--- src/rtl/conditioner_pkg.sv ---
// Shared definitions for the multi-channel input conditioner: edge-mode
// encodings, counter sizing helper and edge qualification.
package conditioner_pkg;

  localparam logic [1:0] EDGE_NONE = 2'b00;
  localparam logic [1:0] EDGE_RISE = 2'b01;
  localparam logic [1:0] EDGE_FALL = 2'b10;
  localparam logic [1:0] EDGE_BOTH = 2'b11;

  function automatic int unsigned clog2(input int unsigned value);
    int unsigned width;
    width = 0;
    for (int unsigned w = 0; w < 32; w++) begin
      if ((64'(1) << w) < 64'(value)) width = w + 1;
    end
    return width;
  endfunction

  // True when a level change to new_level is reportable under mode.
  function automatic logic edge_qualifies(input logic [1:0] mode, input logic new_level);
    case (mode)
      EDGE_RISE: return new_level;
      EDGE_FALL: return !new_level;
      EDGE_BOTH: return 1'b1;
      default:   return 1'b0;
    endcase
  endfunction

endpackage

--- src/rtl/conditioner_channel.sv ---
// One conditioner channel: synchroniser chain, stable-count glitch filter,
// mode-qualified edge pulse and host-clearable sticky event flag.
module conditioner_channel
  import conditioner_pkg::*;
#(
  parameter int unsigned SYNC_STAGES   = 2,
  parameter int unsigned FILTER_CYCLES = 4
) (
  input  logic       clk,
  input  logic       reset,
  input  logic       in_async,
  input  logic [1:0] edge_mode,
  input  logic       event_clear,
  output logic       level_out,
  output logic       edge_pulse,
  output logic       event_flag
);

  localparam int unsigned   CW       = clog2(FILTER_CYCLES + 1);
  localparam logic [CW-1:0] CNT_LAST = CW'(FILTER_CYCLES - 1);

  logic [SYNC_STAGES-1:0] sync_q, sync_d;
  logic [CW-1:0]          cnt_q, cnt_d;
  logic                   level_q, level_d;
  logic                   pulse_q, pulse_d;
  logic                   flag_q, flag_d;
  logic                   sync;

  assign sync = sync_q[SYNC_STAGES-1];

  always_comb begin
    sync_d  = {sync_q[SYNC_STAGES-2:0], in_async};
    cnt_d   = '0;
    level_d = level_q;
    pulse_d = 1'b0;
    if (sync != level_q) begin
      if (cnt_q == CNT_LAST) begin
        level_d = sync;
        pulse_d = edge_qualifies(edge_mode, sync);
      end else begin
        cnt_d = cnt_q + CW'(1);
      end
    end
    // A pending pulse sets the flag even when a clear arrives on the same edge.
    flag_d = pulse_q | (flag_q & ~event_clear);
  end

  always_ff @(posedge clk) begin
    if (reset) begin
      sync_q  <= '0;
      cnt_q   <= '0;
      level_q <= 1'b0;
      pulse_q <= 1'b0;
      flag_q  <= 1'b0;
    end else begin
      sync_q  <= sync_d;
      cnt_q   <= cnt_d;
      level_q <= level_d;
      pulse_q <= pulse_d;
      flag_q  <= flag_d;
    end
  end

  assign level_out  = level_q;
  assign edge_pulse = pulse_q;
  assign event_flag = flag_q;

endmodule

--- src/rtl/conditioner_bank.sv ---
// Bank of independent input conditioners with a combined event indicator.
module conditioner_bank
  import conditioner_pkg::*;
#(
  parameter int unsigned CHANNELS      = 8,
  parameter int unsigned SYNC_STAGES   = 2,
  parameter int unsigned FILTER_CYCLES = 4
) (
  input  logic                  clk,
  input  logic                  reset,
  input  logic [CHANNELS-1:0]   input_async,
  input  logic [2*CHANNELS-1:0] edge_mode,
  input  logic [CHANNELS-1:0]   event_clear,
  output logic [CHANNELS-1:0]   level_out,
  output logic [CHANNELS-1:0]   edge_pulse,
  output logic [CHANNELS-1:0]   event_flags,
  output logic                  any_event
);

  for (genvar i = 0; i < CHANNELS; i++) begin : g_ch
    conditioner_channel #(
      .SYNC_STAGES  (SYNC_STAGES),
      .FILTER_CYCLES(FILTER_CYCLES)
    ) u_ch (
      .clk        (clk),
      .reset      (reset),
      .in_async   (input_async[i]),
      .edge_mode  (edge_mode[2*i +: 2]),
      .event_clear(event_clear[i]),
      .level_out  (level_out[i]),
      .edge_pulse (edge_pulse[i]),
      .event_flag (event_flags[i])
    );
  end

  assign any_event = |event_flags;

endmodule

--- config.mk ---
export PLATFORM = ihp-sg13g2
export DESIGN_NAME = conditioner_bank
export DESIGN_NICKNAME = d
export VERILOG_FILES = /design/src/rtl/conditioner_pkg.sv /design/src/rtl/conditioner_channel.sv /design/src/rtl/conditioner_bank.sv
export SDC_FILE = /design/constraint.sdc
export NUM_CORES = 1
export LEC_CHECK = 0
export BUFFER_PORTS_ARGS = -buffer_cell sg13g2_buf_2
export CAP_MARGIN = 20
export CORE_ASPECT_RATIO = 0.9
export CORE_MARGIN = 22
export CORE_UTILIZATION = 40
export CTS_BUF_LIST = sg13g2_buf_8
export DETAILED_ROUTE_END_ITERATION = 16
export SLEW_MARGIN = 20
export SYNTH_ARGS = -nofsm -noshare
export SYNTH_HDL_FRONTEND = slang
export SYNTH_SLANG_ARGS = --single-unit
--- constraint.sdc ---
create_clock -name clk -period 1.75 [get_ports clk]
set_clock_uncertainty 0.05 [all_clocks]
set_input_delay 0.0875 -clock clk [delete_from_list [all_inputs] [get_ports clk]]
set_output_delay 0.0875 -clock clk [all_outputs]
set_load 0.1 [all_outputs]
### Yosys cells after proc, flatten, opt, wreduce, memory -nomap -nowiden

Index checks and enable logic that the tools add are counted.

* logic and storage cells: 169
* register bits after elaboration: 64
* input bits: 34

* equality and inequality tests: 40
* bitwise logic cells: 40
* muxes and demuxes: 8
* reduce and logical (&&, ||, !) cells: 33
* add/subtract/negate cells: 8

Operators by type and width (number)
* OR reduction 3 bit: 16
* == test 2 bit (second input constant): 16
* adder 3 x 1 -> 3 bit (second input constant): 8
* == test 3 x 2 -> 1 bit (second input constant): 8
* NOT 1 bit: 24
* one-hot mux 1 bit (3 select lines): 8
* == test 2 x 1 -> 1 bit (second input constant): 8
* AND reduction 2 bit: 8
* bitwise AND 1 bit: 8
* zero test 1 bit: 8
* != test 1 bit: 8
* OR 1 bit: 8
* OR reduction 8 bit: 1

### Longest topological paths before layout

Gate-level depths: netlist of the first run.

* word-level depth: 3
* mapped depth: 3
* depth with buffers taken out: 3

### Cells and area by module

A second synthesis of the first run with hierarchy kept.

* cell total of the unflattened synthesis: 227
* area, all modules: 4695.4 µm²

Modules (own cells, without submodules)
* conditioner_channel: area each 580.6 µm², cells each 28, seq. area each 391.9 µm², times used 8
* conditioner_bank: area each 50.8 µm², cells each 3, seq. area each 0.0 µm², times used 1

### Worst setup path before layout of the first run

No wires, ideal clock.

* path type: reg-to-output
* from: reg g_ch[2].u_ch.flag_q
* to: out any_event
* path slack: 815 ps
* arrival: 797 ps
* stages on the path, launching flop included: 3
* cells stage by stage: dfrbpq_1 nor4_1 nand2_1

* word-level cells in the longest chain between the ends: 1

Ends and longest elaborated chain
* start, declared: line conditioner_channel.sv:26 `logic flag_q, flag_d;`
* start signal, assigned: line conditioner_channel.sv:60 `flag_q <= flag_d;`
* OR reduction 8 bit: line conditioner_bank.sv:36 `assign any_event = |event_flags;`
* end, declared: line conditioner_bank.sv:17 `output logic any_event`

No other way between the ends.

### Final worst setup path of the first run

Same ends and word-level chain as after synthesis.

==> flow_summary.json, run 1 <==
{
  "worstSkewPairLatency_ps": 220,
  "avgViaCountPerCell": 4.79,
  "clock_slew_at_the_register_clock_pins_of_the_worst_setup_and_hold_paths_ps": 30,
  "critical_path.startpoint_type": "flip-flop",
  "critical_path_buf_inv_count": 1,
  "drt_iter0_drc": 60,
  "post-place-cells": 351,
  "postRouteWirelength_um": 7520,
  "synth_area_per_cell_um2": 19.4,
  "netlist_instances": 251,
  "min_period_ps": 1040,
  "syn_to_final_growth_pct": 28.3,
  "worst_ir_drop_vdd_mv": 9.65,
  "pwr-share-comb": 0.030,
  "grt_pass1_vias": 1902,
  "drt_pre_antenna_iters": 4,
  "pin_count": 59,
  "maxSlewViolCount": 0,
  "worst-slew-pin-transition_ps": 224,
  "timing.critical_path.required_ps": 1610,
  "powerDensity_nw_per_um2": 510,
  "critical_path.slowest_cell": "sg13g2_nor4_1",
  "grt_setup_unrepaired": "no",
  "antenna_left": 0,
  "core_area_um2": 11900,
  "cts_root_buf": "sg13g2_buf_8",
  "violations_in_the_final_reports": "max-fanout violations",
  "synth.yosys.seq_area_share": 0.644,
  "slew_headroom": 0.911,
  "grt_antenna_before_repair": 0,
  "avgRoutedWirePerCell_um": 19.9,
  "die_w_um": 160,
  "end_kind": "primary output",
  "slowest_delay_ps": 200,
  "tritoncts": "built",
  "total_leakage_power_nw": 379,
  "final_hold_violation_count": 0,
  "groute.usage.overall": 0.0465,
  "fmax_mhz": 958,
  "synth_seq_cells": 64,
  "maxCapViolCount": 0,
  "detailroute.wirelength.metal4_um": 59,
  "post-layout-total-power_w": 0.00319,
  "worstPathMaxFanout": 3,
  "htree_levels": 4,
  "post_route_cells_drive_above_1_share": 0.198,
  "number_of_antenna_repair_diodes": 0,
  "die_h_um": 149,
  "maximum_number_of_pins_on_one_net_before_global_route_repair": 17,
  "cts.sink_count": 64,
  "p_seq_frac": 0.631,
  "ys.warnings.count": 1,
  "wire_length_of_the_first_global_routing_pass_um": 11800,
  "n_tap_cell": 0,
  "worst_path_dominant_cell_family": "simple AND/OR/NAND/NOR gates",
  "dr_wl_metal3_um": 3170,
  "power.net_switching_w": 0.000430,
  "critPathKind": "reg2out",
  "number_of_max_fanout_violations_in_the_final_report": 1,
  "netlist_area_um2": 4870,
  "share_clk_of_total_power": 0.339,
  "num_rows": 27,
  "dp.final_hpwl_um": 5900,
  "critical_path_arrival_ps": 910,
  "status": "finished, violations left",
  "drc": 0,
  "setup_viol": 0,
  "via_count_of_the_routed_design": 1811,
  "finalWeightedCongestion": 0.527,
  "initial_core_utilization": 0.410,
  "cellInternalPower_w": 0.00276,
  "final_nets": 414,
  "tritoncts.num_buffers": 17,
  "cts-root-to-sink-buffers": 2,
  "p_sw_frac": 0.135,
  "remaining_global_route_overflow": 0,
  "placement.io_buffers": 58,
  "tns_ps": 0,
  "finalCritPeriodShare": 0.596,
  "post_cts_resized": 0,
  "design.die.area_um2": 23800,
  "post_layout_nonfiller_instances": 378,
  "postCtsSetupBuffers": 0,
  "holdBufCountCts": 9,
  "fill_cells": 685,
  "timing.critical_path.cells": "nor4_1, nand2_1, buf_2",
  "synth_cell_types": 16,
  "wl_metal2_um": 4300,
  "hold_path_class": "in2reg"
}
synthesized netlist by cell type (all sizes together):
cell type / number / area (µm²)
a21oi: 8 / 72.6
a22oi: 8 / 86.8
buf: 31 / 243
dfrbpq: 64 / 3140
inv: 8 / 43.5
mux2: 8 / 145
nand2: 17 / 123
nand3b: 8 / 102
nor2: 16 / 116
nor2b: 40 / 363
nor3: 32 / 290
nor4: 2 / 21.8
tiehi: 1 / 7.26
xnor2: 8 / 116
path summary, 6_finish.rpt:
path         slack, ps                                  end                                from  cells after the start
max                710                            any_event  g_ch[2].u_ch.event_flag$_SDFF_PP0_                      3
min                 10   g_ch[7].u_ch.edge_pulse$_SDFF_PP0_                       edge_mode[14]                      3
max reg2reg        950  g_ch[3].u_ch.level_out$_SDFFE_PP0P_    g_ch[3].u_ch.cnt_q[1]$_SDFF_PP0_                      3
min reg2reg        210    g_ch[2].u_ch.sync_q[1]$_SDFF_PP0_   g_ch[2].u_ch.sync_q[0]$_SDFF_PP0_                      1
cell families after synthesis:
family	count (synthesis)	synth area share
buffers and inverters	39	0.0589
XOR/XNOR	8	0.0239
AND/OR/NAND/NOR	115	0.209
multiplexers	8	0.0298
AO/OA/AOI/OAI	16	0.0328
flip-flops	64	0.644
other	1	0.00149
cells in the final DEF, fill, tap and decap left out, types with 10 or more instances in the layout:
master | Yosys | layout
sg13g2_dfrbpq_1 | 64 | 64
sg13g2_tiehi | 1 | 64
sg13g2_nor3_1 | 32 | 32
sg13g2_nand2_1 | 17 | 17
sg13g2_nor2_1 | 16 | 16
sg13g2_dlygate4sd3_1 | 0 | 10
sg13g2_buf_2 | 6 | 58
sg13g2_nor2b_1 | 40 | 40
sg13g2_buf_8 | 0 | 17
sg13g2_buf_1 | 24 | 10
worst reg2reg max path: stages (launching register included):
cell,delay [ps]
sg13g2_dfrbpq_1,210
sg13g2_nand3b_1,160
sg13g2_mux2_1,170
sg13g2_nor2b_1,90
cell type report:
cell class | count | area (µm²) | share of cell area
Sequential cell | 64 | 3140 | 0.502
Multi-Input combinational cell | 147 | 1440 | 0.230
Timing Repair Buffer | 78 | 762 | 0.122
Tie cell | 64 | 464 | 0.0744
Clock buffer | 17 | 401 | 0.0642
Inverter | 8 | 43.5 | 0.00697
power by group through the flow:
stage / Combinational (W) / Sequential, W / Clock (W)
CTS: 0.0000930 / 0.00201 / 0.00111
finish: 0.0000952 / 0.00201 / 0.00108
floorplan: 0.0000485 / 0.00203 / 0
global route: 0.000107 / 0.00201 / 0.00116
global placement: 0.0000789 / 0.00203 / 0
detailed placement: 0.0000805 / 0.00203 / 0
sequential cells by signal (all words and copies together) (netlist names):
name                  cells
g_ch.u_ch.sync_q         16
g_ch.u_ch.level_out       8
g_ch.u_ch.event_flag      8
g_ch.u_ch.cnt_q          24
g_ch.u_ch.edge_pulse      8
routing by layer:
metal / global-route usage / part of all wire / up-vias
Metal1: - / - / 1054
Metal2: 0.122 / 0.57 / 742
Metal3: 0.0711 / 0.42 / 15
Metal5: 0 / 0 / -
Metal4: 0 / 0.0078 / 0
through the flow:
stage | setup WS (ps) | cell area (µm²) | hold WS [ps] | util
2_1_floorplan | 815 | 5320 | 128 | -
3_3_place_gp | 945 | 5680 | 186 | 0.479
3_5_place_dp | 907 | 5680 | 191 | 0.479
4_1_cts | 673 | 6230 | 0.123 | 0.525
5_1_grt | 629 | 6240 | 0.121 | 0.527
6_report | 707 | 6240 | 14.3 | 0.527
Power figures use the tool's default switching activity.
==> inputs of run 2 (changes only) <==
--- a/config.mk
+++ b/config.mk
@@ -5,6 +5,7 @@
 export SDC_FILE = /design/constraint.sdc
 export NUM_CORES = 1
 export LEC_CHECK = 0
+export ABC_AREA = 1
 export BUFFER_PORTS_ARGS = -buffer_cell sg13g2_buf_2
 export CAP_MARGIN = 20
 export CORE_ASPECT_RATIO = 0.9
==> constraint.sdc (replaced) <==
create_clock -name clk -period 1 [get_ports clk]
set_clock_uncertainty 0.05 [all_clocks]
set_input_delay 0.05 -clock clk [delete_from_list [all_inputs] [get_ports clk]]
set_output_delay 0.05 -clock clk [all_outputs]
set_load 0.1 [all_outputs]
==> flow_summary.json, run 2 <==
{
  "status": "finished, violations left",
  "violations_in_the_final_reports": "max-fanout violations",
  "synth.yosys.seq_area_share": 0.614,
  "fmax_mhz": 1100,
  "dp.final_hpwl_um": 6420,
  "powerDensity_nw_per_um2": 853,
  "grt_util_metal3": 0.0823,
  "groute.usage.overall": 0.0491,
  "total_leakage_power_nw": 403,
  "n_tap_cell": 0,
  "worstReg2RegStart": "g_ch[1].u_ch.cnt_q[0]$_SDFF_PP0_",
  "synthFlopType": "sg13g2_dfrbpq_1",
  "slowest_delay_ps": 190,
  "rrSetupSlack_ps": 300,
  "worstHoldEndpoint": "g_ch[3].u_ch.edge_pulse$_SDFF_PP0_",
  "synth.top_cells.by_count": "sg13g2_dfrbpq_1, sg13g2_nand2_1, sg13g2_nor2_1, sg13g2_inv_1",
  "pre_cts_slack_ps": 206,
  "drt_iter0_drc": 68,
  "drc": 0,
  "critical_path_arrival_ps": 810,
  "tritoncts.num_buffers": 17,
  "most-common-layout-cells": "sg13g2_dfrbpq_1, sg13g2_tiehi, sg13g2_nand2_1, sg13g2_buf_2, sg13g2_nor2_1",
  "syn_to_final_growth_pct": 29.3,
  "netlist.area_leader.share": 0.614,
  "drt_pre_antenna_iters": 4,
  "grt_setup_unrepaired": "no",
  "tns_ps": 0,
  "via_count_of_the_routed_design": 2014,
  "slew_headroom": 0.908,
  "wire_length_of_the_first_global_routing_pass_um": 12800,
  "initial_core_utilization": 0.407,
  "worst_r2r_endpoint": "g_ch[1].u_ch.edge_pulse$_SDFF_PP0_",
  "min_period_ps": 910,
  "finalCritPeriodShare": 0.910,
  "registers.top_by_ff_count": "g_ch.u_ch.cnt_q",
  "critical_path.startpoint_type": "flip-flop",
  "setup_viol": 0,
  "maxCapViolCount": 0,
  "cts_root_buf": "sg13g2_buf_8",
  "num_rows": 28,
  "remaining_global_route_overflow": 0,
  "tritoncts": "built",
  "grt_use_metal2": 0.119,
  "setup_slack_ps": 89.6,
  "worst_ir_drop_vdd_mv": 15.5,
  "die_w_um": 163,
  "final_hold_violation_count": 0,
  "pin_count": 59,
  "avgViaCountPerCell": 4.49,
  "critPathKind": "reg2out",
  "core_area_um2": 12500,
  "clock_slew_at_the_register_clock_pins_of_the_worst_setup_and_hold_paths_ps": 30,
  "die_h_um": 151,
  "fill_cells": 738,
  "hold_path_depth": 5,
  "finalWeightedCongestion": 0.544,
  "worst-slew-pin-transition_ps": 232,
  "placement.io_buffers": 58,
  "timing.critical_path.required_ps": 900,
  "hold_start": "edge_mode[6]",
  "postRouteWirelength_um": 8250,
  "design.die.area_um2": 24700,
  "synth_area_per_cell_um2": 16.3,
  "synth_seq_cells": 64,
  "hold_path_class": "in2reg",
  "grt_antenna_before_repair": 0,
  "netlist_area_um2": 5110,
  "largest_registers": "g_ch.u_ch.cnt_q (24), g_ch.u_ch.sync_q (16)",
  "synth_largest_area_cell": "sg13g2_dfrbpq_1",
  "largest_register_ff_count": 24,
  "postCtsSetupBuffers": 0,
  "global_route.usage.metal4": 0,
  "worstPathMaxFanout": 3,
  "timing.critical_path.cells": "nor4_1, nand2_1, buf_4",
  "netlist_instances": 314,
  "worst_path_dominant_cell_family": "simple AND/OR/NAND/NOR gates",
  "maxSlewViolCount": 0,
  "avgRoutedWirePerCell_um": 18.4,
  "synth.area.top_cells": "sg13g2_dfrbpq_1, sg13g2_nand2_1, sg13g2_nor2_1",
  "final_nets": 485,
  "synth_cell_types": 17,
  "grt_pass1_vias": 2086,
  "post_route_cells_drive_above_1_share": 0.183,
  "critical_path.slowest_cell": "sg13g2_dfrbpq_1",
  "cts.sink_count": 64,
  "htree_levels": 4,
  "cts-root-to-sink-buffers": 2,
  "grt-busiest-layer": "Metal2",
  "antenna_left": 0,
  "ys.warnings.count": 1,
  "number_of_antenna_repair_diodes": 0,
  "maximum_number_of_pins_on_one_net_before_global_route_repair": 17,
  "number_of_max_fanout_violations_in_the_final_report": 1,
  "yosys.cell_count.top_type": "sg13g2_dfrbpq_1",
  "rr_worst_depth": 4,
  "end_kind": "primary output",
  "worstSkewPairLatency_ps": 220,
  "worstSetupStartpoint": "g_ch[2].u_ch.event_flag$_SDFF_PP0_",
  "critical_path_buf_inv_count": 1
}
[run 2: layer usage]
layer,part of all wire,wire (µm),vias to the layer above
Metal4,0.0035,29,0
Metal5,0,0,-
Metal3,0.46,3790,12
Metal1,-,-,1203
Metal2,0.54,4430,799
[run 2: repair_timing]
item,4_1_cts,5_1_grt
setup endpoints to repair,1,1
endpoints found under the hold margin,17,0
hold buffers,17,0
resized for setup,1,1
[run 2: area by class of cell]
cell class                      count  area (µm²)  share of cell area
Clock buffer                       17         401              0.0607
Timing Repair Buffer               82         864               0.131
Tie cell                           64         464              0.0704
Multi-Input combinational cell    184        1530               0.231
Inverter                           38         209              0.0316
Sequential cell                    64        3140               0.475
[run 2: through the flow]
| stage | hold slack [ps] | area [µm²] | util | power, W | cells |
|---|---|---|---|---|---|
| floorplan | 90.1 | 5560 | - | 0.00364 | 377 |
| global placement | 153 | 5910 | 0.471 | 0.00370 | 415 |
| detailed placement | 156 | 5910 | 0.471 | 0.00370 | 415 |
| CTS | 0.445 | 6590 | 0.525 | 0.00567 | 449 |
| global route | 13.0 | 6600 | 0.526 | 0.00578 | 449 |
| finish | 10.4 | 6600 | 0.526 | 0.00563 | 449 |
[run 2: worst min-delay path: stages]
cell and delay (ps):
sg13g2_buf_2 60, sg13g2_nand2_1 40, sg13g2_o21ai_1 50, sg13g2_nand2_1 40
sg13g2_nor2_1 30
[run 2: how the worst max path moves through the flow]
stage	to	slack (ps)	cells after the start
after detailed placement	any_event	210	3
after floorplan	any_event	100	2
after global routing	any_event	40	3
after CTS	any_event	1	3
final	any_event	90	3
after global placement	any_event	210	3
[run 2: report_power, final]
group | internal [W] | switching (W) | total [W]
Combinational | 0.000107 | 0.0000866 | 0.000194
Sequential | 0.00351 | 0.0000155 | 0.00352
Clock | 0.00123 | 0.000680 | 0.00191
Total | 0.00485 | 0.000782 | 0.00563
[run 2: logic make-up (layout without fill, tap and decap cells)]
family,after synthesis,count (layout),synth area share
other,1,64,0.00142
xor gates and xnor gates,3,3,0.00853
and+or+nand+nor,154,154,0.237
AOI/OAI and AO/OA,27,27,0.0512
buffers and inverters,65,137,0.0874
DFF,64,64,0.614
==> inputs of run 3 (changes only) <==
--- a/config.mk
+++ b/config.mk
@@ -13,7 +13,7 @@
 export CORE_UTILIZATION = 40
 export CTS_BUF_LIST = sg13g2_buf_8
 export DETAILED_ROUTE_END_ITERATION = 16
-export SLEW_MARGIN = 20
+export MAX_ROUTING_LAYER = Metal4
 export SYNTH_ARGS = -nofsm -noshare
 export SYNTH_HDL_FRONTEND = slang
 export SYNTH_SLANG_ARGS = --single-unit
==> constraint.sdc (replaced) <==
create_clock -name clk -period 0.8 [get_ports clk]
set_clock_uncertainty 0.05 [all_clocks]
set_input_delay 0.04 -clock clk [delete_from_list [all_inputs] [get_ports clk]]
set_output_delay 0.04 -clock clk [all_outputs]
set_load 0.1 [all_outputs]
==> flow_summary.json, run 3 (synthesis results as in run 2) <==
{
  "status": "finished, violations left",
  "violations_in_the_final_reports": "max-fanout violations, negative setup slack",
  "maximum_number_of_pins_on_one_net_before_global_route_repair": 17,
  "register_area_um2": 3140,
  "core_area_um2": 12500,
  "worst-slew-pin-transition_ps": 226,
  "cts-root-to-sink-buffers": 2,
  "drc": 0,
  "hold_path_depth": 5,
  "tritoncts.num_buffers": 17,
  "cts_root_buf": "sg13g2_buf_8",
  "fill_cells": 714,
  "maxCapViolCount": 0,
  "tritoncts": "built",
  "end_kind": "primary output",
  "grt_antenna_before_repair": 0,
  "largest_register_ff_count": 24,
  "post_route_cells_drive_above_1_share": 0.197,
  "finalCritPeriodShare": 1.09,
  "num_rows": 28,
  "number_of_antenna_repair_diodes": 0,
  "syn_to_final_growth_pct": 34.2,
  "rrSetupSlack_ps": 100,
  "drt_pre_antenna_iters": 4,
  "timing.critical_path.required_ps": 710,
  "groute.usage.overall": 0.0706,
  "remaining_global_route_overflow": 0,
  "worstReg2RegStart": "g_ch[7].u_ch.sync_q[1]$_SDFF_PP0_",
  "grt_setup_unrepaired": "yes",
  "critical_path.startpoint_type": "flip-flop",
  "registers.top_by_ff_count": "g_ch.u_ch.cnt_q",
  "critPathKind": "reg2out",
  "via_count_of_the_routed_design": 2055,
  "maxSlewViolCount": 0,
  "die_w_um": 163,
  "drt_iter0_drc": 91,
  "finalWeightedCongestion": 0.618,
  "total_leakage_power_nw": 391,
  "die_h_um": 151,
  "powerDensity_nw_per_um2": 1030,
  "postRouteWirelength_um": 8380,
  "worst_r2r_endpoint": "g_ch[7].u_ch.cnt_q[2]$_SDFF_PP0_",
  "hold_start": "edge_mode[1]",
  "setup_viol": 1,
  "cts.sink_count": 64,
  "worstSkewPairLatency_ps": 220,
  "largest_registers": "g_ch.u_ch.cnt_q (24), g_ch.u_ch.sync_q (16)",
  "worstPathMaxFanout": 3,
  "number_of_max_fanout_violations_in_the_final_report": 1,
  "final_hold_violation_count": 0,
  "layout.cells.most_common": "sg13g2_tiehi",
  "critical_path_arrival_ps": 780,
  "tns_ps": -69.9,
  "design.die.area_um2": 24700,
  "n_tap_cell": 0,
  "wire_length_of_the_first_global_routing_pass_um": 13300,
  "post-layout-total-power_w": 0.00705,
  "pin_count": 59,
  "rr_worst_depth": 4,
  "setup_slack_ps": -69.9,
  "fmax_mhz": 1150,
  "avgRoutedWirePerCell_um": 18.3,
  "worstHoldEndpoint": "g_ch[0].u_ch.edge_pulse$_SDFF_PP0_",
  "min_period_ps": 870,
  "initial_core_utilization": 0.407,
  "placement.io_buffers": 58,
  "htree_levels": 4,
  "slew_headroom": 0.910,
  "hold_path_class": "in2reg",
  "dp.final_hpwl_um": 6520,
  "worst_ir_drop_vdd_mv": 10.4,
  "clock_slew_at_the_register_clock_pins_of_the_worst_setup_and_hold_paths_ps": 30,
  "grt_pass1_vias": 2256,
  "avgViaCountPerCell": 4.49,
  "antenna_left": 0,
  "final_nets": 494,
  "multi_input_area_um2": 1540,
  "most-common-layout-cells": "sg13g2_tiehi, sg13g2_dfrbpq_1, sg13g2_nand2_1"
}
[run 3: cell types whose count changed in the layout (fill, tap and decap cells not counted), sizes merged]
cell / before / now
buf: 82 / 84
dlygate4sd3: 17 / 24
[run 3: worst max-delay path by stage]
stage / start / endpoint / slack (ps) / depth (start not counted)
after floorplan: g_ch[2].u_ch.event_flag$_SDFF_PP0_ / any_event / 50 / 2
after global placement: g_ch[2].u_ch.event_flag$_SDFF_PP0_ / any_event / 70 / 3
after detailed placement: g_ch[6].u_ch.event_flag$_SDFF_PP0_ / any_event / 60 / 3
after CTS: g_ch[5].u_ch.event_flag$_SDFF_PP0_ / any_event / -100 / 3
after global routing: g_ch[7].u_ch.event_flag$_SDFF_PP0_ / any_event / -130 / 3
final: g_ch[3].u_ch.event_flag$_SDFF_PP0_ / any_event / -70 / 3
[run 3: final cells by class]
class	count	area share
inverter	38	0.0305
clock buffer	17	0.0585
multi-input combinational	184	0.225
tie	64	0.0678
sequential	64	0.459
timing repair buffer	91	0.159
[run 3: metal layers]
layer / vias to the layer above / GRT usage / wire [µm]
Metal5: - / - / 0
Metal4: 0 / 0 / 117
Metal3: 18 / 0.0835 / 3720
Metal2: 818 / 0.124 / 4540
Metal1: 1219 / - / -
[run 3: per-stage QoR]
| stage | worst slack [ps] | cell area [µm²] | hold slack [ps] | cells | utilization |
|---|---|---|---|---|---|
| finish | -69.9 | 6850 | 9.64 | 458 | 0.546 |
| global route | -129 | 6850 | 10.5 | 458 | 0.546 |
| CTS | -98.6 | 6810 | 1.99 | 458 | 0.543 |
| detailed placement | 56.1 | 5970 | 145 | 416 | 0.476 |
| global placement | 68.5 | 5970 | 143 | 416 | 0.476 |
| floorplan | 53.0 | 5570 | 80.1 | 377 | - |
[run 3: what timing repair did]
| action | in CTS | in global routing |
|---|---|---|
| gates resized for setup | 8 | 8 |
| endpoints found under the setup margin | 2 | 8 |
| gates cloned | 0 | 0 |
| hold buffers | 24 | 0 |
| hold endpoints to repair | 20 | 0 |
| setup buffers | 1 | 0 |
| pin swaps | 3 | 3 |
[run 3: critical path: stages, from the launching register on]
cell             delay (ps)
sg13g2_dfrbpq_2         190
sg13g2_nor4_2           150
sg13g2_nand2_2          100
sg13g2_buf_16           110
[run 3: power breakdown]
part           internal [W]  switching [W]
clock network       0.00154       0.000838
registers           0.00439      0.0000203
logic              0.000156       0.000109
